This design was run with a modified .lib file in place of the original IHP SG13G2 PDK's. Gate delays, capacitances and power were changed (see the excerpt below), so these are not the results of the original IHP SG13G2. The PDK's .lef, .gds and wire RC files are unchanged.

===== config.mk =====
export PLATFORM = ihp-sg13g2
export DESIGN_NAME = pipe_ctrl_fsm_flat
export DESIGN_NICKNAME = d
export VERILOG_FILES = /design/src/rtl/pipe_ctrl_pkg.sv /design/src/rtl/pipe_ctrl_fsm_if.sv /design/src/rtl/pipe_ctrl_fsm_branch_eval.sv /design/src/rtl/pipe_ctrl_fsm.sv /design/src/flat_wrapper.sv
export SDC_FILE = /design/constraint.sdc
export NUM_CORES = 1
export LEC_CHECK = 0
export BUFFER_PORTS_ARGS = -buffer_cell sg13g2_buf_2
export CELL_PAD_IN_SITES_DETAIL_PLACEMENT = 1
export CELL_PAD_IN_SITES_GLOBAL_PLACEMENT = 2
export CORE_MARGIN = 30
export CORE_UTILIZATION = 35
export DETAILED_ROUTE_END_ITERATION = 16
export LIB_FILES = /design/modified/sg13g2_stdcell_typ_1p20V_25C.lib
export PLACE_DENSITY_LB_ADDON = 0.3
export SYNTH_ARGS = -nofsm -noshare
export SYNTH_HDL_FRONTEND = slang
export SYNTH_HIERARCHICAL = 1
export SYNTH_SLANG_ARGS = --single-unit

===== constraint.sdc =====
create_clock -name clk -period 2.3 [get_ports clk]
set_clock_uncertainty 0.15 [all_clocks]
set_input_delay 0.575 -clock clk [delete_from_list [all_inputs] [get_ports clk]]
set_output_delay 0.575 -clock clk [all_outputs]
set_load 0.05 [all_outputs]

===== src/rtl/pipe_ctrl_pkg.sv =====
// Package for the pipeline control sequencer.
// Holds the FSM state codes, the itype encodings, the PC-mux and writeback-mux
// select values, the decoded instr codes of interest and a small decode helper.
package pipe_ctrl_pkg;

  // FSM state codes
  localparam logic [1:0] ST_IDLE  = 2'd0;
  localparam logic [1:0] ST_RUN   = 2'd1;
  localparam logic [1:0] ST_MULW  = 2'd2;
  localparam logic [1:0] ST_FLUSH = 2'd3;

  // itype_ex encodings
  localparam logic [2:0] IT_R = 3'b000;  // R-type and CSR
  localparam logic [2:0] IT_I = 3'b001;  // I-type and jalr
  localparam logic [2:0] IT_U = 3'b010;  // lui
  localparam logic [2:0] IT_B = 3'b011;  // branches
  localparam logic [2:0] IT_J = 3'b100;  // jal

  // PC mux selects
  localparam logic [1:0] PC_SEL_PC4  = 2'b00;
  localparam logic [1:0] PC_SEL_BR   = 2'b01;
  localparam logic [1:0] PC_SEL_JAL  = 2'b10;
  localparam logic [1:0] PC_SEL_JALR = 2'b11;

  // Writeback mux selects
  localparam logic [1:0] WB_SEL_ALU  = 2'b00;
  localparam logic [1:0] WB_SEL_PC4  = 2'b01;
  localparam logic [1:0] WB_SEL_UIMM = 2'b10;
  localparam logic [1:0] WB_SEL_EXT  = 2'b11;  // multiplier or CSR result

  // Decoded instr codes (valid when itype is IT_R)
  localparam logic [3:0] INSTR_MUL   = 4'b0101;
  localparam logic [3:0] INSTR_MULH  = 4'b0110;
  localparam logic [3:0] INSTR_MULHU = 4'b0111;
  localparam logic [3:0] INSTR_CSRRW = 4'b1101;

  // Raw opcodes
  localparam logic [6:0] OPC_JALR  = 7'b1100111;
  localparam logic [6:0] OPC_CSRRW = 7'b1110011;

  function automatic logic is_mul(input logic [3:0] instr);
    return (instr == INSTR_MUL) || (instr == INSTR_MULH) || (instr == INSTR_MULHU);
  endfunction

endpackage


===== src/rtl/pipe_ctrl_fsm_if.sv =====
// Bundle between the EX stage / datapath and the control sequencer.
// Handshake: the multiplier raises mul_ready for one cycle when its result is
// valid; the sequencer only samples it while waiting on a multiply it started
// with the one-cycle mul_start pulse. All other signals are level controls.
//   slave  : the sequencer (consumes EX fields, drives controls)
//   master : the datapath side (drives EX fields, consumes controls)
interface pipe_ctrl_fsm_if;
  logic        valid_ex;
  logic [2:0]  itype_ex;
  logic [3:0]  instr_ex;
  logic [6:0]  opcode_ex;
  logic [2:0]  funct3_ex;
  logic [4:0]  rd_ex;
  logic        alu_zero;
  logic        alu_lt;
  logic        mul_ready;
  logic        pc_en;
  logic [1:0]  pc_sel;
  logic        fetch_flush;
  logic        mul_start;
  logic        rf_we;
  logic [1:0]  wb_sel;
  logic        alu_b_sel;
  logic        csr_we;
  logic        illegal;
  logic        mul_abort;
  logic [31:0] instret;

  modport slave (
    input  valid_ex, itype_ex, instr_ex, opcode_ex, funct3_ex, rd_ex,
           alu_zero, alu_lt, mul_ready,
    output pc_en, pc_sel, fetch_flush, mul_start, rf_we, wb_sel,
           alu_b_sel, csr_we, illegal, mul_abort, instret
  );

  modport master (
    output valid_ex, itype_ex, instr_ex, opcode_ex, funct3_ex, rd_ex,
           alu_zero, alu_lt, mul_ready,
    input  pc_en, pc_sel, fetch_flush, mul_start, rf_we, wb_sel,
           alu_b_sel, csr_we, illegal, mul_abort, instret
  );
endinterface


===== src/rtl/pipe_ctrl_fsm_branch_eval.sv =====
// Branch condition evaluator (combinational).
// Ports: funct3 (branch condition), alu_zero, alu_lt -> taken, bad_funct3.
// beq uses alu_zero; blt/bltu use alu_lt; bge/bgeu use !alu_lt.
// funct3 001/010/011 are not supported and flag bad_funct3.
module branch_eval (
  input  logic [2:0] funct3,
  input  logic       alu_zero,
  input  logic       alu_lt,
  output logic       taken,
  output logic       bad_funct3
);
  always_comb begin
    taken      = 1'b0;
    bad_funct3 = 1'b0;
    case (funct3)
      3'b000:         taken = alu_zero;
      3'b100, 3'b110: taken = alu_lt;
      3'b101, 3'b111: taken = ~alu_lt;
      default:        bad_funct3 = 1'b1;
    endcase
  end
endmodule


===== src/rtl/pipe_ctrl_fsm.sv =====
// Control sequencer for the 3-stage RV32 core.
// Ports: clk, rst (synchronous, active-high), bus (slave side of
// pipe_ctrl_fsm_if: EX-stage fields in, datapath controls out), fsm_state
// (current FSM state, observation only).
// All controls are combinational from state and EX inputs; state, timers,
// instret and mul_abort are registered.
module pipe_ctrl_fsm
  import pipe_ctrl_pkg::*;
#(
  parameter int MUL_TIMEOUT  = 16,
  parameter int FLUSH_CYCLES = 1
) (
  input  logic             clk,
  input  logic             rst,
  pipe_ctrl_fsm_if.slave   bus,
  output logic [1:0]       fsm_state
);
  localparam int TW = $clog2(MUL_TIMEOUT + 1);
  localparam int FW = $clog2(FLUSH_CYCLES + 1);
  localparam logic [TW-1:0] TIMER_LAST = TW'(MUL_TIMEOUT - 1);
  localparam logic [FW-1:0] FLUSH_LAST = FW'(FLUSH_CYCLES - 1);

  logic [1:0]    state_q, state_n;
  logic [TW-1:0] timer_q;
  logic [FW-1:0] flush_q;
  logic [31:0]   instret_q;
  logic          abort_q;
  logic          retire, abort_set;
  logic          br_taken, br_bad;
  logic          rd_nz;

  assign rd_nz     = |bus.rd_ex;
  assign fsm_state = state_q;

  branch_eval u_branch_eval (
    .funct3     (bus.funct3_ex),
    .alu_zero   (bus.alu_zero),
    .alu_lt     (bus.alu_lt),
    .taken      (br_taken),
    .bad_funct3 (br_bad)
  );

  // Registered outputs read as zero while reset is held.
  assign bus.mul_abort = abort_q & ~rst;
  assign bus.instret   = rst ? 32'd0 : instret_q;

  always_comb begin
    bus.pc_en       = 1'b0;
    bus.pc_sel      = PC_SEL_PC4;
    bus.fetch_flush = 1'b0;
    bus.mul_start   = 1'b0;
    bus.rf_we       = 1'b0;
    bus.wb_sel      = WB_SEL_ALU;
    bus.alu_b_sel   = 1'b0;
    bus.csr_we      = 1'b0;
    bus.illegal     = 1'b0;
    state_n         = state_q;
    retire          = 1'b0;
    abort_set       = 1'b0;
    if (!rst) begin
      case (state_q)
        ST_IDLE: state_n = ST_RUN;
        ST_RUN: begin
          bus.pc_en = 1'b1;
          if (bus.valid_ex) begin
            case (bus.itype_ex)
              IT_R: begin
                if (is_mul(bus.instr_ex)) begin
                  // Hold the PC until the multiplier answers or times out.
                  bus.mul_start = 1'b1;
                  bus.pc_en     = 1'b0;
                  state_n       = ST_MULW;
                end else begin
                  bus.rf_we = rd_nz;
                  retire    = 1'b1;
                  if (bus.instr_ex == INSTR_CSRRW) begin
                    bus.wb_sel = WB_SEL_EXT;
                    bus.csr_we = 1'b1;
                  end
                end
              end
              IT_I: begin
                bus.alu_b_sel = 1'b1;
                bus.rf_we     = rd_nz;
                retire        = 1'b1;
                if (bus.opcode_ex == OPC_JALR) begin
                  bus.pc_sel      = PC_SEL_JALR;
                  bus.wb_sel      = WB_SEL_PC4;
                  bus.fetch_flush = 1'b1;
                  state_n         = ST_FLUSH;
                end
              end
              IT_U: begin
                bus.rf_we  = rd_nz;
                bus.wb_sel = WB_SEL_UIMM;
                retire     = 1'b1;
              end
              IT_B: begin
                if (br_bad) begin
                  bus.illegal = 1'b1;
                end else begin
                  retire = 1'b1;
                  if (br_taken) begin
                    bus.pc_sel      = PC_SEL_BR;
                    bus.fetch_flush = 1'b1;
                    state_n         = ST_FLUSH;
                  end
                end
              end
              IT_J: begin
                bus.pc_sel      = PC_SEL_JAL;
                bus.rf_we       = rd_nz;
                bus.wb_sel      = WB_SEL_PC4;
                bus.fetch_flush = 1'b1;
                retire          = 1'b1;
                state_n         = ST_FLUSH;
              end
              default: bus.illegal = 1'b1;
            endcase
          end
        end
        ST_MULW: begin
          if (bus.mul_ready) begin
            bus.pc_en  = 1'b1;
            bus.rf_we  = rd_nz;
            bus.wb_sel = WB_SEL_EXT;
            retire     = 1'b1;
            state_n    = ST_RUN;
          end else if (timer_q == TIMER_LAST) begin
            // Give up on this multiply: skip it without writing or retiring.
            bus.pc_en = 1'b1;
            abort_set = 1'b1;
            state_n   = ST_RUN;
          end
        end
        ST_FLUSH: begin
          bus.pc_en = 1'b1;
          if (flush_q == FLUSH_LAST) state_n = ST_RUN;
        end
        default: state_n = ST_IDLE;
      endcase
    end
  end

  always_ff @(posedge clk) begin
    if (rst) begin
      state_q   <= ST_IDLE;
      timer_q   <= '0;
      flush_q   <= '0;
      instret_q <= 32'd0;
      abort_q   <= 1'b0;
    end else begin
      state_q <= state_n;
      // Counters run only while in their state, so each entry starts at 0.
      timer_q <= (state_q == ST_MULW)  ? timer_q + TW'(1) : '0;
      flush_q <= (state_q == ST_FLUSH) ? flush_q + FW'(1) : '0;
      if (retire)    instret_q <= instret_q + 32'd1;
      if (abort_set) abort_q   <= 1'b1;
    end
  end

endmodule


===== src/flat_wrapper.sv =====
// flat-port wrapper written by rule: the top's interface ports become plain ports
module pipe_ctrl_fsm_flat import pipe_ctrl_pkg::*;
#(
  parameter int MUL_TIMEOUT  = 16,
  parameter int FLUSH_CYCLES = 1
)
  (clk, rst, fsm_state, bus_valid_ex, bus_itype_ex, bus_instr_ex, bus_opcode_ex, bus_funct3_ex, bus_rd_ex, bus_alu_zero, bus_alu_lt, bus_mul_ready, bus_pc_en, bus_pc_sel, bus_fetch_flush, bus_mul_start, bus_rf_we, bus_wb_sel, bus_alu_b_sel, bus_csr_we, bus_illegal, bus_mul_abort, bus_instret);
  pipe_ctrl_fsm_if bus_i ();
  input  logic clk;
  input  logic rst;
  output logic [1:0] fsm_state;
  input wire logic [$bits(bus_i.valid_ex)-1:0] bus_valid_ex;
  input wire logic [$bits(bus_i.itype_ex)-1:0] bus_itype_ex;
  input wire logic [$bits(bus_i.instr_ex)-1:0] bus_instr_ex;
  input wire logic [$bits(bus_i.opcode_ex)-1:0] bus_opcode_ex;
  input wire logic [$bits(bus_i.funct3_ex)-1:0] bus_funct3_ex;
  input wire logic [$bits(bus_i.rd_ex)-1:0] bus_rd_ex;
  input wire logic [$bits(bus_i.alu_zero)-1:0] bus_alu_zero;
  input wire logic [$bits(bus_i.alu_lt)-1:0] bus_alu_lt;
  input wire logic [$bits(bus_i.mul_ready)-1:0] bus_mul_ready;
  output wire logic [$bits(bus_i.pc_en)-1:0] bus_pc_en;
  output wire logic [$bits(bus_i.pc_sel)-1:0] bus_pc_sel;
  output wire logic [$bits(bus_i.fetch_flush)-1:0] bus_fetch_flush;
  output wire logic [$bits(bus_i.mul_start)-1:0] bus_mul_start;
  output wire logic [$bits(bus_i.rf_we)-1:0] bus_rf_we;
  output wire logic [$bits(bus_i.wb_sel)-1:0] bus_wb_sel;
  output wire logic [$bits(bus_i.alu_b_sel)-1:0] bus_alu_b_sel;
  output wire logic [$bits(bus_i.csr_we)-1:0] bus_csr_we;
  output wire logic [$bits(bus_i.illegal)-1:0] bus_illegal;
  output wire logic [$bits(bus_i.mul_abort)-1:0] bus_mul_abort;
  output wire logic [$bits(bus_i.instret)-1:0] bus_instret;
  assign bus_i.valid_ex = bus_valid_ex;
  assign bus_i.itype_ex = bus_itype_ex;
  assign bus_i.instr_ex = bus_instr_ex;
  assign bus_i.opcode_ex = bus_opcode_ex;
  assign bus_i.funct3_ex = bus_funct3_ex;
  assign bus_i.rd_ex = bus_rd_ex;
  assign bus_i.alu_zero = bus_alu_zero;
  assign bus_i.alu_lt = bus_alu_lt;
  assign bus_i.mul_ready = bus_mul_ready;
  assign bus_pc_en = bus_i.pc_en;
  assign bus_pc_sel = bus_i.pc_sel;
  assign bus_fetch_flush = bus_i.fetch_flush;
  assign bus_mul_start = bus_i.mul_start;
  assign bus_rf_we = bus_i.rf_we;
  assign bus_wb_sel = bus_i.wb_sel;
  assign bus_alu_b_sel = bus_i.alu_b_sel;
  assign bus_csr_we = bus_i.csr_we;
  assign bus_illegal = bus_i.illegal;
  assign bus_mul_abort = bus_i.mul_abort;
  assign bus_instret = bus_i.instret;
  pipe_ctrl_fsm #(.MUL_TIMEOUT(MUL_TIMEOUT), .FLUSH_CYCLES(FLUSH_CYCLES)) u_core (.clk(clk), .rst(rst), .bus(bus_i), .fsm_state(fsm_state));
endmodule

===== ihp-sg13g2_excerpts/config.mk =====
# Some lines of ihp-sg13g2/config.mk
# A value set with ?= is a default, which the design's own settings replace.
export DONT_USE_CELLS += \
sg13g2_lgcp_1 \
sg13g2_sighold \
sg13g2_slgcp_1 \
sg13g2_dfrbp_2
export IO_PLACER_V ?= Metal2
export IO_PLACER_H ?= Metal3
export CORE_MARGIN ?= 17.5
export PLACE_DENSITY ?= 0.65
export MIN_ROUTING_LAYER    ?= Metal2
export MAX_ROUTING_LAYER    ?= Metal5

===== ihp-sg13g2_excerpts/tech.lef =====
# Some lines of ihp-sg13g2/lef/sg13g2_tech.lef
LAYER Metal2
  TYPE ROUTING ;
  DIRECTION VERTICAL ;
  PITCH 0.48 ;
  WIDTH 0.20 ;
END Metal2
LAYER Metal3
  TYPE ROUTING ;
  DIRECTION HORIZONTAL ;
  PITCH 0.42 ;
  WIDTH 0.20 ;
END Metal3
LAYER Metal4
  TYPE ROUTING ;
  DIRECTION VERTICAL ;
  PITCH 0.48 ;
  WIDTH 0.20 ;
END Metal4
LAYER Metal5
  TYPE ROUTING ;
  DIRECTION HORIZONTAL ;
  PITCH 0.42 ;
  WIDTH 0.20 ;
END Metal5
# Some lines of ihp-sg13g2/lef/sg13g2_stdcell.lef
SITE CoreSite
  CLASS CORE ;
  SIZE 0.48 BY 3.78 ;
END CoreSite

===== ihp-sg13g2_excerpts/setRC.tcl =====
# Some lines of ihp-sg13g2/setRC.tcl
# kohm/um and pF/um, for estimates until the routed wires are extracted.
set_layer_rc -layer Metal2 -resistance 2.53519E-03 -capacitance 1.69121E-04
set_layer_rc -layer Metal3 -resistance 1.54329E-03 -capacitance 1.82832E-04
set_layer_rc -layer Metal4 -resistance 6.31424E-04 -capacitance 1.66454E-04
set_layer_rc -layer Metal5 -resistance 6.84051E-04 -capacitance 8.57431E-05
set_wire_rc -signal -resistance 2.07259E-03 -capacitance 1.73072E-04
set_wire_rc -clock -resistance 2.48603E-03 -capacitance 1.44812E-04

===== ihp-sg13g2_excerpts/modified/cells.lib =====
/* Modified .lib (not the original IHP SG13G2 values) */
/* Excerpt of the modified library that the flow read. Cells: for some kinds of gate, the type with
   the most total area after synthesis (run 1). It also covers part of the worst setup path after
   layout (run 1). Delay tables are given for some arcs of that path, cut to the rows and columns
   near its slews and loads. The other tables are samples, cut to their first index points.
   Everything else is left out. */
/* /design/modified/sg13g2_stdcell_typ_1p20V_25C.lib (modified) */
library (sg13g2_stdcell_typ_1p20V_25C) {
  delay_model : table_lookup;
  capacitive_load_unit (1,pf);
  leakage_power_unit : "1pW";
  time_unit : "1ns";
  voltage_unit : "1V";
  nom_voltage : 1.2;
  power_lut_template (POWER_7x7ds1) {
    variable_1 : input_transition_time;
    variable_2 : total_output_net_capacitance;
  }
  lu_table_template (TIMING_DELAY_7x7ds1) {
    variable_1 : input_net_transition;
    variable_2 : total_output_net_capacitance;
  }
  power_lut_template (passive_POWER_7x1ds1) {
    variable_1 : input_transition_time;
  }
  cell (sg13g2_a21oi_1) {
    area : 9.072;
    cell_leakage_power : 144.241;
    pin (Y) {
      direction : "output";
      function : "!((A1*A2)+B1)";
      timing () {
        related_pin : "A1";
        timing_sense : negative_unate;
        timing_type : combinational;
        cell_rise (TIMING_DELAY_7x7ds1) {
          index_1 ("0.0186, 0.0966");
          index_2 ("0.001, 0.0234");
          values ( \
            "0.0379973, 0.144749", \
            "0.0588447, 0.171041" \
          );
        }
      }
    }
    pin (A1) {
      direction : "input";
      capacitance : 0.00346601;
    }
    pin (A2) {
      direction : "input";
      capacitance : 0.00350691;
    }
    pin (B1) {
      direction : "input";
      capacitance : 0.00331003;
    }
  }
  cell (sg13g2_and4_1) {
    area : 14.5152;
    cell_leakage_power : 177.734;
    pin (X) {
      direction : "output";
      function : "(A*B*C*D)";
      timing () {
        related_pin : "A";
        timing_sense : positive_unate;
        timing_type : combinational;
        cell_rise (TIMING_DELAY_7x7ds1) {
          index_1 ("0.0186, 0.0966");
          index_2 ("0.001, 0.0234, 0.039");
          values ( \
            "0.0750968, 0.129789, 0.159864", \
            "0.0949476, 0.150093, 0.180114" \
          );
        }
      }
    }
    pin (A) {
      direction : "input";
      capacitance : 0.00319919;
    }
    pin (B) {
      direction : "input";
      capacitance : 0.00336932;
    }
    pin (C) {
      direction : "input";
      capacitance : 0.00336311;
    }
    pin (D) {
      direction : "input";
      capacitance : 0.00337385;
    }
  }
  cell (sg13g2_buf_2) {
    area : 9.072;
    pin (X) {
      direction : "output";
      function : "A";
      timing () {
        related_pin : "A";
        timing_sense : positive_unate;
        timing_type : combinational;
        cell_rise (TIMING_DELAY_7x7ds1) {
          index_1 ("0.0186, 0.0966");
          index_2 ("0.0468, 0.078");
          values ( \
            "0.127464, 0.171667", \
            "0.16637, 0.210524" \
          );
        }
        cell_fall (TIMING_DELAY_7x7ds1) {
          index_1 ("0.0186, 0.0966, 0.174");
          index_2 ("0.001, 0.0468");
          values ( \
            "0.0616582, 0.123794", \
            "0.098302, 0.16175", \
            "0.122394, 0.187766" \
          );
        }
      }
    }
    pin (A) {
      direction : "input";
      capacitance : 0.00256687;
    }
  }
  cell (sg13g2_buf_8) {
    area : 23.5872;
    cell_leakage_power : 852.009;
    pin (X) {
      direction : "output";
      function : "A";
    }
    pin (A) {
      direction : "input";
      capacitance : 0.00839446;
    }
  }
  cell (sg13g2_dfrbpq_1) {
    area : 48.9888;
    cell_leakage_power : 903.613;
    pin (Q) {
      direction : "output";
      function : "IQ";
      timing () {
        related_pin : "CLK";
        timing_sense : non_unate;
        timing_type : rising_edge;
        cell_rise (TIMING_DELAY_7x7ds1) {
          index_1 ("0.0186, 0.0966, 0.174");
          index_2 ("0.001, 0.0234, 0.039");
          values ( \
            "0.14537, 0.206047, 0.246331", \
            "0.180311, 0.241523, 0.281915", \
            "0.204183, 0.265283, 0.305664" \
          );
        }
      }
    }
    pin (CLK) {
      direction : "input";
      capacitance : 0.00362828;
      internal_power () {
        rise_power (passive_POWER_7x1ds1) {
          index_1 ("0.0186, 0.0966, 0.174");
          values ( \
            "0.0140294, 0.0135388, 0.0135724" \
          );
        }
      }
    }
    pin (D) {
      direction : "input";
      capacitance : 0.0018597;
    }
    pin (RESET_B) {
      direction : "input";
      capacitance : 0.00666352;
    }
    ff (IQ,IQN) {
      clear : "RESET_B'";
      clocked_on : "CLK";
      next_state : "D";
    }
  }
  cell (sg13g2_inv_1) {
    area : 5.4432;
    cell_leakage_power : 82.5342;
    pin (Y) {
      direction : "output";
      function : "!(A)";
      timing () {
        related_pin : "A";
        timing_sense : negative_unate;
        timing_type : combinational;
        cell_rise (TIMING_DELAY_7x7ds1) {
          index_1 ("0.0186, 0.0966, 0.174");
          index_2 ("0.001, 0.0234");
          values ( \
            "0.0172743, 0.0713134", \
            "0.0334601, 0.106998", \
            "0.0415458, 0.135265" \
          );
        }
      }
    }
    pin (A) {
      direction : "input";
      capacitance : 0.00266673;
    }
  }
  cell (sg13g2_mux2_1) {
    area : 18.144;
    cell_leakage_power : 433.557;
    pin (X) {
      direction : "output";
      function : "(!S*A0)+(S*A1)";
      timing () {
        related_pin : "A0";
        timing_sense : positive_unate;
        timing_type : combinational;
        cell_rise (TIMING_DELAY_7x7ds1) {
          index_1 ("0.0186, 0.0966, 0.174");
          index_2 ("0.001, 0.0234, 0.039");
          values ( \
            "0.0668757, 0.126655, 0.16423", \
            "0.0969375, 0.156998, 0.194655", \
            "0.117394, 0.178211, 0.215989" \
          );
        }
      }
      internal_power () {
        related_pin : "S";
        rise_power (POWER_7x7ds1) {
          index_1 ("0.0186, 0.0966, 0.174");
          index_2 ("0.001, 0.0234");
          values ( \
            "0.0120721, 0.0125783", \
            "0.0119506, 0.0124312", \
            "0.0119091, 0.0122955" \
          );
        }
      }
    }
    pin (A0) {
      direction : "input";
      capacitance : 0.00275274;
    }
    pin (A1) {
      direction : "input";
      capacitance : 0.00285576;
    }
    pin (S) {
      direction : "input";
      capacitance : 0.00499981;
    }
  }
  cell (sg13g2_nand2_1) {
    area : 7.2576;
    cell_leakage_power : 158.429;
    pin (Y) {
      direction : "output";
      function : "!(A*B)";
      timing () {
        related_pin : "B";
        timing_sense : negative_unate;
        timing_type : combinational;
        cell_rise (TIMING_DELAY_7x7ds1) {
          index_1 ("0.0966, 0.174");
          index_2 ("0.001, 0.0234");
          values ( \
            "0.0532813, 0.136142", \
            "0.0672567, 0.171462" \
          );
        }
      }
    }
    pin (A) {
      direction : "input";
      capacitance : 0.00395372;
    }
    pin (B) {
      direction : "input";
      capacitance : 0.00408002;
    }
  }
  cell (sg13g2_nand4_1) {
    area : 10.8864;
    pin (Y) {
      direction : "output";
      function : "!(A*B*C*D)";
      timing () {
        related_pin : "C";
        timing_sense : negative_unate;
        timing_type : combinational;
        cell_fall (TIMING_DELAY_7x7ds1) {
          index_1 ("0.0186, 0.0966, 0.174");
          index_2 ("0.001, 0.0234, 0.039");
          values ( \
            "0.0807735, 0.262256, 0.387213", \
            "0.106937, 0.292844, 0.418227", \
            "0.125218, 0.319433, 0.445524" \
          );
        }
      }
    }
    pin (A) {
      direction : "input";
      capacitance : 0.00393331;
    }
    pin (B) {
      direction : "input";
      capacitance : 0.00412417;
    }
    pin (C) {
      direction : "input";
      capacitance : 0.00414983;
    }
    pin (D) {
      direction : "input";
      capacitance : 0.0041091;
    }
  }
  cell (sg13g2_nor2_1) {
    area : 7.2576;
    cell_leakage_power : 167.505;
    pin (Y) {
      direction : "output";
      function : "!(A+B)";
      timing () {
        related_pin : "A";
        timing_sense : negative_unate;
        timing_type : combinational;
        cell_rise (TIMING_DELAY_7x7ds1) {
          index_1 ("0.0186, 0.0966");
          index_2 ("0.001, 0.0234");
          values ( \
            "0.0440453, 0.181563", \
            "0.0688911, 0.214242" \
          );
        }
      }
      internal_power () {
        related_pin : "B";
        rise_power (POWER_7x7ds1) {
          index_1 ("0.0186, 0.0966");
          index_2 ("0.001, 0.0234, 0.039");
          values ( \
            "0.00373583, 0.00443458, 0.00443877", \
            "0.00359632, 0.00401096, 0.00407036" \
          );
        }
      }
    }
    pin (A) {
      direction : "input";
      capacitance : 0.00374004;
    }
    pin (B) {
      direction : "input";
      capacitance : 0.00359044;
    }
  }
  cell (sg13g2_o21ai_1) {
    area : 9.072;
    cell_leakage_power : 172.23;
    pin (Y) {
      direction : "output";
      function : "!((A1+A2)*B1)";
      timing () {
        related_pin : "A2";
        timing_sense : negative_unate;
        timing_type : combinational;
        cell_rise (TIMING_DELAY_7x7ds1) {
          index_1 ("0.174, 0.3294, 0.6408");
          index_2 ("0.001, 0.0234");
          values ( \
            "0.0727231, 0.192153", \
            "0.0926784, 0.2355", \
            "0.12213, 0.304707" \
          );
        }
      }
    }
    pin (A1) {
      direction : "input";
      capacitance : 0.00313554;
    }
    pin (A2) {
      direction : "input";
      capacitance : 0.00310676;
    }
    pin (B1) {
      direction : "input";
      capacitance : 0.00298496;
    }
  }
  cell (sg13g2_or2_1) {
    area : 9.072;
    cell_leakage_power : 147.066;
    pin (X) {
      direction : "output";
      function : "(A+B)";
      timing () {
        related_pin : "A";
        timing_sense : positive_unate;
        timing_type : combinational;
        cell_rise (TIMING_DELAY_7x7ds1) {
          index_1 ("0.0186, 0.0966");
          index_2 ("0.001, 0.0234, 0.039");
          values ( \
            "0.0343837, 0.074628, 0.101122", \
            "0.0570535, 0.0976171, 0.124144" \
          );
        }
      }
    }
    pin (A) {
      direction : "input";
      capacitance : 0.00259219;
    }
    pin (B) {
      direction : "input";
      capacitance : 0.00241198;
    }
  }
  cell (sg13g2_tiehi) {
    area : 7.2576;
    cell_leakage_power : 112.648;
    pin (L_HI) {
      direction : "output";
      function : "1";
    }
  }
  cell (sg13g2_xor2_1) {
    area : 14.5152;
    cell_leakage_power : 249.503;
    pin (X) {
      direction : "output";
      function : "(A^B)";
      timing () {
        related_pin : "A";
        timing_sense : non_unate;
        timing_type : combinational;
        cell_rise (TIMING_DELAY_7x7ds1) {
          index_1 ("0.0186, 0.0966");
          index_2 ("0.001, 0.0234, 0.039");
          values ( \
            "0.0446319, 0.144907, 0.213585", \
            "0.0663781, 0.170063, 0.238965" \
          );
        }
      }
    }
    pin (A) {
      direction : "input";
      capacitance : 0.00586018;
    }
    pin (B) {
      direction : "input";
      capacitance : 0.00523832;
    }
  }
}

The following results are with the modified .lib, not the original.
# Word level (Yosys, flattened, before mapping)

Cells that the tools add are included.

$add $sub $neg: 3
Multipliers: 0
Divide/modulo/power cells: 0
$lt $le $gt $ge: 0
Eq/ne operators: 25
Shift-type cells: 0
Muxes and demuxes: 76
Bitwise gates (word level): 5
Reductions and logical operators: 14

Operators by type and width:

| kind                  | count |
|---|---|
| $mux 1                | 44 |
| $mux 2                | 18 |
| $add 32x1->32 const B | 1 |
| $mux 32               | 1 |
| $pmux 2 s4            | 3 |
| $eq 3x3->1 const B    | 5 |
| $eq 4x3->1 const B    | 3 |
| $ne 3x2->1 const B    | 4 |
| $pmux 1 s3            | 4 |
| $reduce_or 5->1       | 2 |
| $pmux 1 s2            | 4 |
| $reduce_and 8->1      | 1 |
| $reduce_or 2->1       | 4 |
| $eq 7x7->1 const B    | 1 |
| $eq 3x2->1 const B    | 2 |
| $logic_not 3->1       | 2 |
| $pmux 2 s3            | 1 |
| $add 5x1->5 const B   | 1 |
| $eq 5x4->1 const B    | 1 |
| $ne 5x4->1 const B    | 1 |
| $eq 2x2->1 const B    | 2 |
| $eq 4x4->1 const B    | 1 |
| $ne 2x2->1 const B    | 2 |
| $not 1->1             | 4 |
| 10 further kinds      | 11 |

Register bits: 41
Bits in latches: 0
Bits in writable memories: 0
Memory bits (read-only): 0
Input bits: 28
Output and inout port bits: 46
Word-level logic and storage cells: 128
Memories kept: 0

# Logic depth before layout (Yosys ltp)

Gate-level depths: netlist (run 1).

Word-level depth: 9
Gate-level depth with buffers: 9
Depth with buffers taken out: 8

# By module

Netlist (run 1), hierarchy kept.

By module, submodules not included:

| module        | instances | cells each | area each (um^2) | seq. area each (um^2) |
|---|---|---|---|---|
| pipe_ctrl_fsm | 1         | 327        | 4935.0           | 2008.5 |
| branch_eval   | 1         | 6          | 58.0             | 0.0 |

# Least setup slack after synthesis (run 1)

Ideal clock, no wire load.

Kind: input -> output
From: in bus_valid_ex
To: out bus_csr_we
Data arrival time: 1666 ps
Slack: -91 ps
Stages on the path: 4
Path buffers: 1
Cells stage by stage: nand3b_1 or2_1 buf_1 nor4_1

Word-level cells in the longest chain between the ends: 3

RTL lines:

| item        | line                | source |
|---|---|---|
| from (decl) | flat_wrapper.sv:12  | `input wire logic [$bits(bus_i.valid_ex)-1:0] bus_valid_ex;` |
| $mux 1      | pipe_ctrl_fsm.sv:65 | `if (bus.valid_ex) begin` |
| $mux 1      | pipe_ctrl_fsm.sv:61 | `case (state_q)` |
| $mux 1      | pipe_ctrl_fsm.sv:60 | `if (!rst) begin` |
| to (decl)   | flat_wrapper.sv:28  | `output wire logic [$bits(bus_i.csr_we)-1:0] bus_csr_we;` |

No other way between the ends.

# Worst setup path after layout (run 1)

From: in bus_opcode_ex[4]
To: out bus_wb_sel[0]

Word-level cells in the longest chain between the ends: 6

RTL lines:

| item        | line                | source |
|---|---|---|
| from (decl) | flat_wrapper.sv:15  | `input wire logic [$bits(bus_i.opcode_ex)-1:0] bus_opcode_ex;` |
| $eq 7x7->1  | pipe_ctrl_fsm.sv:86 | `if (bus.opcode_ex == OPC_JALR) begin` |
| $mux 1      | pipe_ctrl_fsm.sv:86 |  |
| $pmux 2 s4  | pipe_ctrl_fsm.sv:66 | `case (bus.itype_ex)` |
| $mux 2      | pipe_ctrl_fsm.sv:65 |  |
| $pmux 2 s2  | pipe_ctrl_fsm.sv:61 |  |
| $mux 2      | pipe_ctrl_fsm.sv:60 |  |
| to (decl)   | flat_wrapper.sv:26  | `output wire logic [$bits(bus_i.wb_sel)-1:0] bus_wb_sel;` |

No other way between the ends.

# Use of the excerpt's cells after synthesis (run 1)

Cells by type:

| cell                          | count | total area (um^2) |
|---|---|---|
| dfrbpq_1                      | 41    | 2008.5 |
| mux2_1                        | 29    | 526.2 |
| nor2_1                        | 56    | 406.4 |
| nand2_1                       | 22    | 159.7 |
| nand4_1                       | 12    | 130.6 |
| buf_8                         | 5     | 117.9 |
| inv_1                         | 21    | 114.3 |
| a21oi_1                       | 11    | 99.8 |
| o21ai_1                       | 9     | 81.6 |
| or2_1                         | 6     | 54.4 |
| and4_1                        | 3     | 43.5 |
| xor2_1                        | 2     | 29.0 |
| tiehi                         | 1     | 7.3 |
| types not in the excerpt (21) | 115   | 1213.6 |
| total                         | 333   | 4993.0 |

# Worst setup path after layout (run 1), arc by arc

With extracted wires. A load is pins plus wire; the timer also models wire resistance, so a delay can differ from the table's value at that load.

Kind: input -> output
Input arrival: 0.5750 ns

Arc by arc:

| cell    | arc     | edges        | wire delay to the input (ns) | slew at the input (ns) | fanout | output load (pF) | cell delay (ns) |
|---|---|---|---|---|---|---|---|
| buf_2   | A to X  | fall to fall | 0.0002                       | 0.0004                 | 1      | 0.0057           | 0.0594 |
| nor2_1  | A to Y  | fall to rise | 0.0000                       | 0.0217                 | 2      | 0.0106           | 0.1043 |
| nand4_1 | C to Y  | rise to fall | 0.0001                       | 0.1073                 | 3      | 0.0150           | 0.2261 |
| o21ai_1 | A2 to Y | fall to rise | 0.0002                       | 0.1984                 | 1      | 0.0054           | 0.0998 |
| nand4_1 | C to Y  | rise to fall | 0.0000                       | 0.0754                 | 1      | 0.0053           | 0.1356 |
| nand2_1 | B to Y  | fall to rise | 0.0001                       | 0.1122                 | 1      | 0.0037           | 0.0666 |
| buf_2   | A to X  | rise to rise | 0.0000                       | 0.0508                 | 1      | 0.0554           | 0.1551 |

Data arrival time: 1.4236 ns
Data required time: 1.5750 ns
Slack: 0.1514 ns

The following results are with the modified .lib, not the original.
==> results of run 1 <==
-- metal layers --
layer   wire, µm  share of wire (%)  track usage, %
Metal4        48               0.41               0
Metal5         0                  0               0
Metal3      4670                 40            7.19
Metal2      7030                 60            13.8
-- area by class of cell --
type / count / share of cell area, %
repair buffers: 105 / 15.4
multi-input cells: 248 / 41.7
flip-flops and latches: 41 / 32.3
inverters: 23 / 2.13
tie cells: 41 / 4.78
clock buffers: 16 / 3.73
-- flip-flops by register name (all words and copies together), names as in the netlist --
name,cells
u_core/flush_q,1
u_core/abort_q,1
u_core/instret_q,32
u_core/timer_q,5
u_core/fsm_state,2
-- power by group through the flow --
stage	Sequential, µW	Combinational, µW	Clock, µW
finish	1220	142	480
global route	1220	156	528
CTS	1220	142	498
detailed placement	1240	142	0
global placement	1240	139	0
floorplan	1240	100	0
-- worst paths after layout --
check | from | to | slack, ps | cells after the start
hold / removal | u_core/flush_q$_SDFF_PP0_ | u_core/flush_q$_SDFF_PP0_ | 130 | 1
hold reg to reg | u_core/flush_q$_SDFF_PP0_ | u_core/flush_q$_SDFF_PP0_ | 130 | 1
setup reg to reg | u_core/instret_q[4]$_SDFFE_PP0P_ | u_core/instret_q[14]$_SDFFE_PP0P_ | 570 | 6
setup / recovery | bus_opcode_ex[4] | bus_wb_sel[0] | 150 | 7
-- logic make-up (layout without fill, tap and decap cells) --
kind of cell / Yosys count / in the layout / synth area share, %
AO/OA/AOI/OAI: 27 / 27 / 5.27
XOR/XNOR: 3 / 3 / 0.872
buffers and inverters: 43 / 144 / 7.92
flip-flops: 41 / 41 / 40.2
multiplexers: 29 / 29 / 10.5
other: 1 / 41 / 0.145
AND/OR/NAND/NOR: 189 / 189 / 35.0
-- worst reg2reg max path: cells and delay by family, from the launching register on --
kind / cells / stage delay, ps
AND/OR/NAND/NOR: 4 / 910
flip-flops: 1 / 240
multiplexers: 1 / 180
buffers and inverters: 1 / 160
-- metrics by stage --
step                hold slack, ps  util (%)  setup slack, ps
floorplan                     81.0         -             57.1
global placement               103      42.9              160
detailed placement             116      42.9              127
finish                         126      44.6              151
global route                   146      44.6             47.3
CTS                            131      44.6              130
-- layout by cell type (no fill, tap or decap), drive strengths merged --
cell type and count:
a21o 1, nand3 9, a21oi 11, or3 3
and4 3, nand2b 6, nand2 23, inv 23
tiehi 41, nor2 58, mux2 29, nor4 13
o21ai 9, and3 2, nor2b 22, xnor2 1
xor2 2, nor3 27, a22oi 5, and2 3
or2 6, dfrbpq 41, nand3b 2, buf 121
a221oi 1, nand4 12
==> impl_metrics.env, run 1 <==
export IMPL_status="completed"
export IMPL_num_vias=2512
export IMPL_ir_drop_mv=2.81
export IMPL_antenna_found_initial=0
export IMPL_startpoint_type="input pin"
export IMPL_die_height_um=179
export IMPL_combPwrFrac_pct=7.7
export IMPL_gp_congestion=0.508
export IMPL_worst_pin_slew_ps=336
export IMPL_grt_max_degree=9
export IMPL_yosysMostFrequentCell="nor2_1"
export IMPL_worst_setup_path_end_kind="output pin"
export IMPL_seqPwrFrac_pct=66.3
export IMPL_max_slew_margin_rel_pct=86.6
export IMPL_die_w_um=179
export IMPL_clock_latency_ps=240
export IMPL_postCtsSetupBuffers=0
export IMPL_drt_iter0_drc=98
export IMPL_fin_nets=497
export IMPL_ctsHoldBuffers=0
export IMPL_io_pin_count=74
export IMPL_cpPeakStageDelay_ps=230
export IMPL_fin_cells=474
export IMPL_grt_pass1_vias=2730
export IMPL_synth_ff_latch_count=41
export IMPL_powerDensity_mw_per_mm2=297
export IMPL_drive_gt1_share_pct=23.8
export IMPL_path_max_fanout=3
export IMPL_routed_via_density=5.30
export IMPL_wire_per_inst_um=24.8
export IMPL_switchingPower_uw=290
export IMPL_fanout_violations=0
export IMPL_overflow=0
export IMPL_switching_share_pct=15.7
export IMPL_p_clk_share_pct=26.0
export IMPL_setup_tns_ps=0
export IMPL_drc=0
export IMPL_initial_core_util_pct=35.8
export IMPL_finalSetupViolCount=0
export IMPL_maxSlewViolCount=0
export IMPL_die_area_mm2=0.0322
export IMPL_clockRootBuffer="buf_4"
export IMPL_crit_path_cell_trace="buf_2 -> nor2_1 -> nand4_1 -> o21ai_1 -> nand4_1 -> nand2_1 -> buf_2"
export IMPL_yosys_top_cells_count="nor2_1, dfrbpq_1, mux2_1, nand2_1, nor2b_1"
export IMPL_hold_violations=0
export IMPL_maxCapViolations=0
export IMPL_drt_total_wl_mm=11.7
export IMPL_numCtsBuffers=9
export IMPL_post_cts_resized=0
export IMPL_diodes=0
export IMPL_placementRows=31
export IMPL_taps=0
export IMPL_critPathKind="in -> out"
export IMPL_hold_path_class="reg -> reg"
export IMPL_dp_cells=458
export IMPL_leakage_uw=0.871
export IMPL_ff_latch_area_mm2=0.00201
export IMPL_placed_cell_area_mm2=0.00599
export IMPL_timing_final_crit_period_ps=2150
export IMPL_synth_area_leaders="dfrbpq_1, mux2_1, nor2_1"
export IMPL_cp_num_buf_inv=2
export IMPL_cp_required_ps=1570
export IMPL_cts_tree="done"
export IMPL_firstDrtPassIters=4
export IMPL_cp_arrival_ps=1420
export IMPL_core_mm2=0.0139
export IMPL_rsz0062_at_grt="no"
export IMPL_synth_avg_cell_area_um2=15.0
export IMPL_syn_instance_count=333
export IMPL_syn_cell_area_mm2=0.00499
export IMPL_grt_pass1_wl_mm=18.1
export IMPL_crit_family="simple AND/OR/NAND/NOR gates"
export IMPL_synth_top_flop_cell="dfrbpq_1"
export IMPL_ys_warn_count=5
export IMPL_p_int_uw=1560
export IMPL_synth_cell_types=34
export IMPL_hpwlAfterDp_mm=9.86
export IMPL_fin_crit_sh_pct=93.4
export IMPL_nFillCells=1033
export IMPL_cts_path_max_buffers=2
export IMPL_clk_pin_slew_ps=50
export IMPL_stdcell_area_mm2=0.00622
export IMPL_synth_top_area_share_pct=40.2
export IMPL_ant_nets=0
export IMPL_htreeDepth=3
export IMPL_fmax_mhz=465
export IMPL_cpMaxStageDelayCell="nand4_1"
export IMPL_port_buffers=73
export IMPL_yosys_area_top_type="dfrbpq_1"
export IMPL_track_usage_pct=5.05
export IMPL_multiInputGateArea_mm2=0.00259
export IMPL_total_power_uw=1850
export IMPL_area_growth_pct=24.6
export IMPL_cts_sinks=41
export IMPL_synth_yosys_seq_area_share_pct=40.2
Power figures use the tool's default switching activity.
==> run 2, diff against run 1 <==
--- a/config.mk
+++ b/config.mk
@@ -10,6 +10,7 @@
 export CELL_PAD_IN_SITES_GLOBAL_PLACEMENT = 2
 export CORE_MARGIN = 30
 export CORE_UTILIZATION = 35
+export CTS_BUF_LIST = sg13g2_buf_8
 export DETAILED_ROUTE_END_ITERATION = 16
 export LIB_FILES = /design/modified/sg13g2_stdcell_typ_1p20V_25C.lib
 export PLACE_DENSITY_LB_ADDON = 0.3
The following results are with the modified .lib, not the original.
==> impl_metrics.env, run 2 (synthesis gave the netlist of run 1 again) <==
export IMPL_maxCapViolations=0
export IMPL_rsz0062_at_grt="no"
export IMPL_wire_per_inst_um=24.7
export IMPL_initial_core_util_pct=35.8
export IMPL_nFillCells=1038
export IMPL_num_vias=2498
export IMPL_r2r_cells=6
export IMPL_maxSlewViolCount=0
export IMPL_ant_nets=0
export IMPL_area_growth_pct=24.9
export IMPL_worst_setup_path_end_kind="output pin"
export IMPL_leakage_uw=0.867
export IMPL_grt_pass1_wl_mm=18.1
export IMPL_hold_violations=0
export IMPL_postCtsSetupBuffers=0
export IMPL_top_register="u_core/instret_q"
export IMPL_placementRows=31
export IMPL_drc=0
export IMPL_cts_path_max_buffers=2
export IMPL_whs_path_depth=1
export IMPL_hpwlAfterDp_mm=9.86
export IMPL_worst_pin_slew_ps=317
export IMPL_die_w_um=179
export IMPL_cts_sinks=41
export IMPL_fmax_mhz=465
export IMPL_r2r_slack_ps=570
export IMPL_htreeDepth=3
export IMPL_clockRootBuffer="buf_8"
export IMPL_critPathKind="in -> out"
export IMPL_drt_iter0_drc=105
export IMPL_stdcell_area_mm2=0.00624
export IMPL_hold_path_class="reg -> reg"
export IMPL_taps=0
export IMPL_largest_register_ffs=32
export IMPL_clk_pin_slew_ps=30
export IMPL_status="completed"
export IMPL_fin_nets=497
export IMPL_fanout_violations=0
export IMPL_firstDrtPassIters=4
export IMPL_die_height_um=179
export IMPL_max_slew_margin_rel_pct=87.4
export IMPL_cp_arrival_ps=1420
export IMPL_startpoint_type="input pin"
export IMPL_placed_cell_area_mm2=0.00599
export IMPL_ctsHoldBuffers=0
export IMPL_drt_total_wl_mm=11.7
export IMPL_cts_tree="done"
export IMPL_final_common_cell="buf_2"
export IMPL_grt_max_degree=9
export IMPL_numCtsBuffers=9
export IMPL_finalSetupViolCount=0
export IMPL_timing_final_crit_period_ps=2150
export IMPL_track_usage_pct=5.02
export IMPL_port_buffers=73
export IMPL_core_mm2=0.0139
export IMPL_drt_metal2_wl_mm=7.07
export IMPL_wl_metal4_um=55
export IMPL_io_pin_count=74
export IMPL_grt_pass1_vias=2730
export IMPL_clock_latency_ps=170
export IMPL_path_max_fanout=3
export IMPL_overflow=0
export IMPL_most_common_layout_cells="buf_2, nor2_1, dfrbpq_1, tiehi, mux2_1"
export IMPL_dr_wl_metal3_mm=4.58
export IMPL_fin_crit_sh_pct=93.4
export IMPL_routed_via_density=5.27
export IMPL_die_area_mm2=0.0322
export IMPL_drive_gt1_share_pct=22.4
export IMPL_diodes=0
export IMPL_setup_tns_ps=0
export IMPL_ir_drop_mv=2.64
export IMPL_powerDensity_mw_per_mm2=308
export IMPL_antenna_found_initial=0
export IMPL_cp_required_ps=1570
export IMPL_gp_congestion=0.508
export IMPL_post_cts_resized=0
==> run 2: area by class of cell <==
cell class	count	area, µm²	area share [%]
Clock buffer	9	212	3.40
Clock inverter	7	38.1	0.611
Inverter	23	132	2.12
Multi-Input combinational cell	248	2590	41.6
Sequential cell	41	2010	32.2
Tie cell	41	298	4.77
Timing Repair Buffer	105	956	15.3
==> run 2: worst max-delay path, cell delays in order <==
cell and delay [ps]:
buf_2 60, nor2_1 100, nand4_1 230, o21ai_1 100
nand4_1 140, nand2_1 70, buf_2 160
==> run 2: through the flow <==
| step | setup WS, ps | power (µW) | hold slack (ps) | std cells | util (%) |
|---|---|---|---|---|---|
| after floorplan | 57.1 | 1340 | 81.0 | 373 | - |
| after global placement | 160 | 1380 | 103 | 458 | 42.9 |
| after detailed placement | 127 | 1380 | 116 | 458 | 42.9 |
| after CTS | 130 | 1940 | 125 | 474 | 44.7 |
| after global routing | 47.3 | 1980 | 140 | 474 | 44.7 |
| final | 151 | 1920 | 122 | 474 | 44.7 |
==> run 2: power breakdown <==
group	total, µW	switching (µW)	internal, µW
Clock	547	216	330
Combinational	142	83.7	57.7
Sequential	1230	2.60	1230
Total	1920	303	1620
==> run 2: layer usage <==
metal / vias up / GRT usage [%] / part of all wire [%]
Metal1: 1404 / - / -
Metal2: 1072 / 13.7 / 60
Metal3: 22 / 7.15 / 39
Metal5: - / 0 / 0
Metal4: 0 / 0 / 0.47
==> run 2: worst paths after layout <==
kind | from | end
setup / recovery | bus_opcode_ex[4] | bus_wb_sel[0]
hold / removal | u_core/flush_q$_SDFF_PP0_ | u_core/flush_q$_SDFF_PP0_
setup reg to reg | u_core/instret_q[4]$_SDFFE_PP0P_ | u_core/instret_q[14]$_SDFFE_PP0P_
hold reg to reg | u_core/flush_q$_SDFF_PP0_ | u_core/flush_q$_SDFF_PP0_
==> run 3, diff against run 2 <==
--- a/config.mk
+++ b/config.mk
@@ -5,11 +5,10 @@
 export SDC_FILE = /design/constraint.sdc
 export NUM_CORES = 1
 export LEC_CHECK = 0
+export ABC_AREA = 0
 export BUFFER_PORTS_ARGS = -buffer_cell sg13g2_buf_2
-export CELL_PAD_IN_SITES_DETAIL_PLACEMENT = 1
-export CELL_PAD_IN_SITES_GLOBAL_PLACEMENT = 2
 export CORE_MARGIN = 30
-export CORE_UTILIZATION = 35
+export CORE_UTILIZATION = 56
 export CTS_BUF_LIST = sg13g2_buf_8
 export DETAILED_ROUTE_END_ITERATION = 16
 export LIB_FILES = /design/modified/sg13g2_stdcell_typ_1p20V_25C.lib
The following results are with the modified .lib, not the original.
==> impl_metrics.env, run 3 (synthesis gave the netlist of run 1 again) <==
export IMPL_max_slew_margin_rel_pct=86.6
export IMPL_num_vias=2594
export IMPL_core_mm2=0.00853
export IMPL_die_w_um=154
export IMPL_taps=0
export IMPL_final_core_util_pct=72.2
export IMPL_dp_slack_ps=159
export IMPL_maxSlewViolCount=0
export IMPL_fin_nets=494
export IMPL_drive_gt1_share_pct=21.4
export IMPL_overflow=0
export IMPL_die_height_um=154
export IMPL_cts_sinks=41
export IMPL_worst_setup_path_end_kind="output pin"
export IMPL_antenna_found_initial=0
export IMPL_routed_via_density=5.51
export IMPL_leakage_uw=0.323
export IMPL_post_cts_resized=0
export IMPL_hold_violations=0
export IMPL_diodes=0
export IMPL_io_pin_count=74
export IMPL_drt_total_wl_mm=10.7
export IMPL_fmax_mhz=470
export IMPL_initial_core_util_pct=58.5
export IMPL_ctsHoldBuffers=0
export IMPL_clk_pin_slew_ps=30
export IMPL_cpPeakStageDelay_ps=210
export IMPL_rsz0062_at_grt="no"
export IMPL_status="completed"
export IMPL_gp_congestion=0.540
export IMPL_wire_per_inst_um=22.6
export IMPL_grt_pass1_vias=2581
export IMPL_fin_crit_sh_pct=92.5
export IMPL_grt_max_degree=9
export IMPL_reg2reg_from="u_core/instret_q[4]$_SDFFE_PP0P_"
export IMPL_cpMaxStageDelayCell="nand4_1"
export IMPL_port_buffers=73
export IMPL_htreeDepth=3
export IMPL_path_max_fanout=3
export IMPL_cts_tree="done"
export IMPL_hpwlAfterDp_mm=8.96
export IMPL_ir_drop_mv=4.51
export IMPL_postCtsSetupBuffers=0
export IMPL_top_register="u_core/instret_q"
export IMPL_finalSetupViolCount=0
export IMPL_r2r_slack_ps=510
export IMPL_cts_path_max_buffers=2
export IMPL_clock_latency_ps=180
export IMPL_ant_nets=0
export IMPL_r2r_cells=6
export IMPL_area_growth_pct=23.3
export IMPL_clockRootBuffer="buf_8"
export IMPL_fanout_violations=0
export IMPL_r2r_end="u_core/instret_q[22]$_SDFFE_PP0P_"
export IMPL_multiInputGateArea_mm2=0.00259
export IMPL_cp_required_ps=1570
export IMPL_timing_final_crit_period_ps=2130
export IMPL_min_from="u_core/flush_q$_SDFF_PP0_"
export IMPL_ff_latch_area_mm2=0.00201
export IMPL_grt_pass1_wl_mm=16.7
export IMPL_drt_iter0_drc=294
export IMPL_nFillCells=415
export IMPL_layout_setup_ws_ps=172
export IMPL_whs_path_depth=1
export IMPL_largest_register_ffs=32
export IMPL_startpoint_type="input pin"
export IMPL_worst_pin_slew_ps=335
export IMPL_min_to="u_core/flush_q$_SDFF_PP0_"
export IMPL_critPathKind="in -> out"
export IMPL_placementRows=24
export IMPL_die_area_mm2=0.0238
export IMPL_track_usage_pct=6.21
export IMPL_hold_path_class="reg -> reg"
export IMPL_powerDensity_mw_per_mm2=309
export IMPL_final_common_cell="buf_2"
export IMPL_firstDrtPassIters=4
export IMPL_drc=0
export IMPL_setup_tns_ps=0
export IMPL_crit_path_cell_trace="buf_2 -> nor2_1 -> nand4_1 -> o21ai_1 -> nand4_1 -> nand2_1 -> buf_2"
export IMPL_numCtsBuffers=9
export IMPL_maxCapViolations=0
export IMPL_cp_arrival_ps=1400
export IMPL_most_common_layout_cells="buf_2, nor2_1, dfrbpq_1, tiehi, mux2_1"
## run 3: power breakdown
part / internal, µW / switching (µW)
Sequential: 1230 / 2.56
Combinational: 49.5 / 81.6
Clock: 330 / 211
## run 3: worst max-delay path, delay by kind of cell
family          cells  cell delay, ps
simple gates        4             520
buf+inv             2             210
compound gates      1             100
## run 3: per-stage QoR
step	std cells	total power (µW)	cell area, µm²	hold slack (ps)
finish	471	1900	6160	117
global route	471	1950	6160	122
CTS	471	1910	6160	112
detailed placement	455	1370	5910	100
global placement	455	1370	5910	91.6
floorplan	373	1340	5290	81.0
## run 3: cell type report
type | count | share of cell area [%]
multi-input cells | 248 | 42.1
tie cells | 41 | 4.83
inverters | 23 | 2.15
flip-flops and latches | 41 | 32.6
clock inverters | 7 | 0.619
clock buffers | 9 | 3.45
repair buffers | 102 | 14.2
## run 3: layer usage
layer	track usage, %	routed length, µm	vias up
Metal1	-	-	1404
Metal2	17.4	6060	1115
Metal3	8.47	4130	73
Metal4	0	432	2
Metal5	0	35	-
## run 3: how the worst max path moves through the flow
| stage | from | end | slack (ps) | depth (start not counted) |
|---|---|---|---|---|
| 2_1_floorplan | bus_itype_ex[2] | bus_pc_sel[1] | 60 | 5 |
| 3_5_place_dp | rst | u_core/instret_q[22]$_SDFFE_PP0P_ | 160 | 7 |
| 5_1_grt | bus_opcode_ex[4] | bus_wb_sel[0] | 50 | 7 |
| 3_3_place_gp | bus_opcode_ex[4] | bus_wb_sel[0] | 190 | 7 |
| 6_report | bus_opcode_ex[4] | bus_wb_sel[0] | 170 | 7 |
| 4_1_cts | bus_opcode_ex[4] | bus_wb_sel[0] | 170 | 7 |
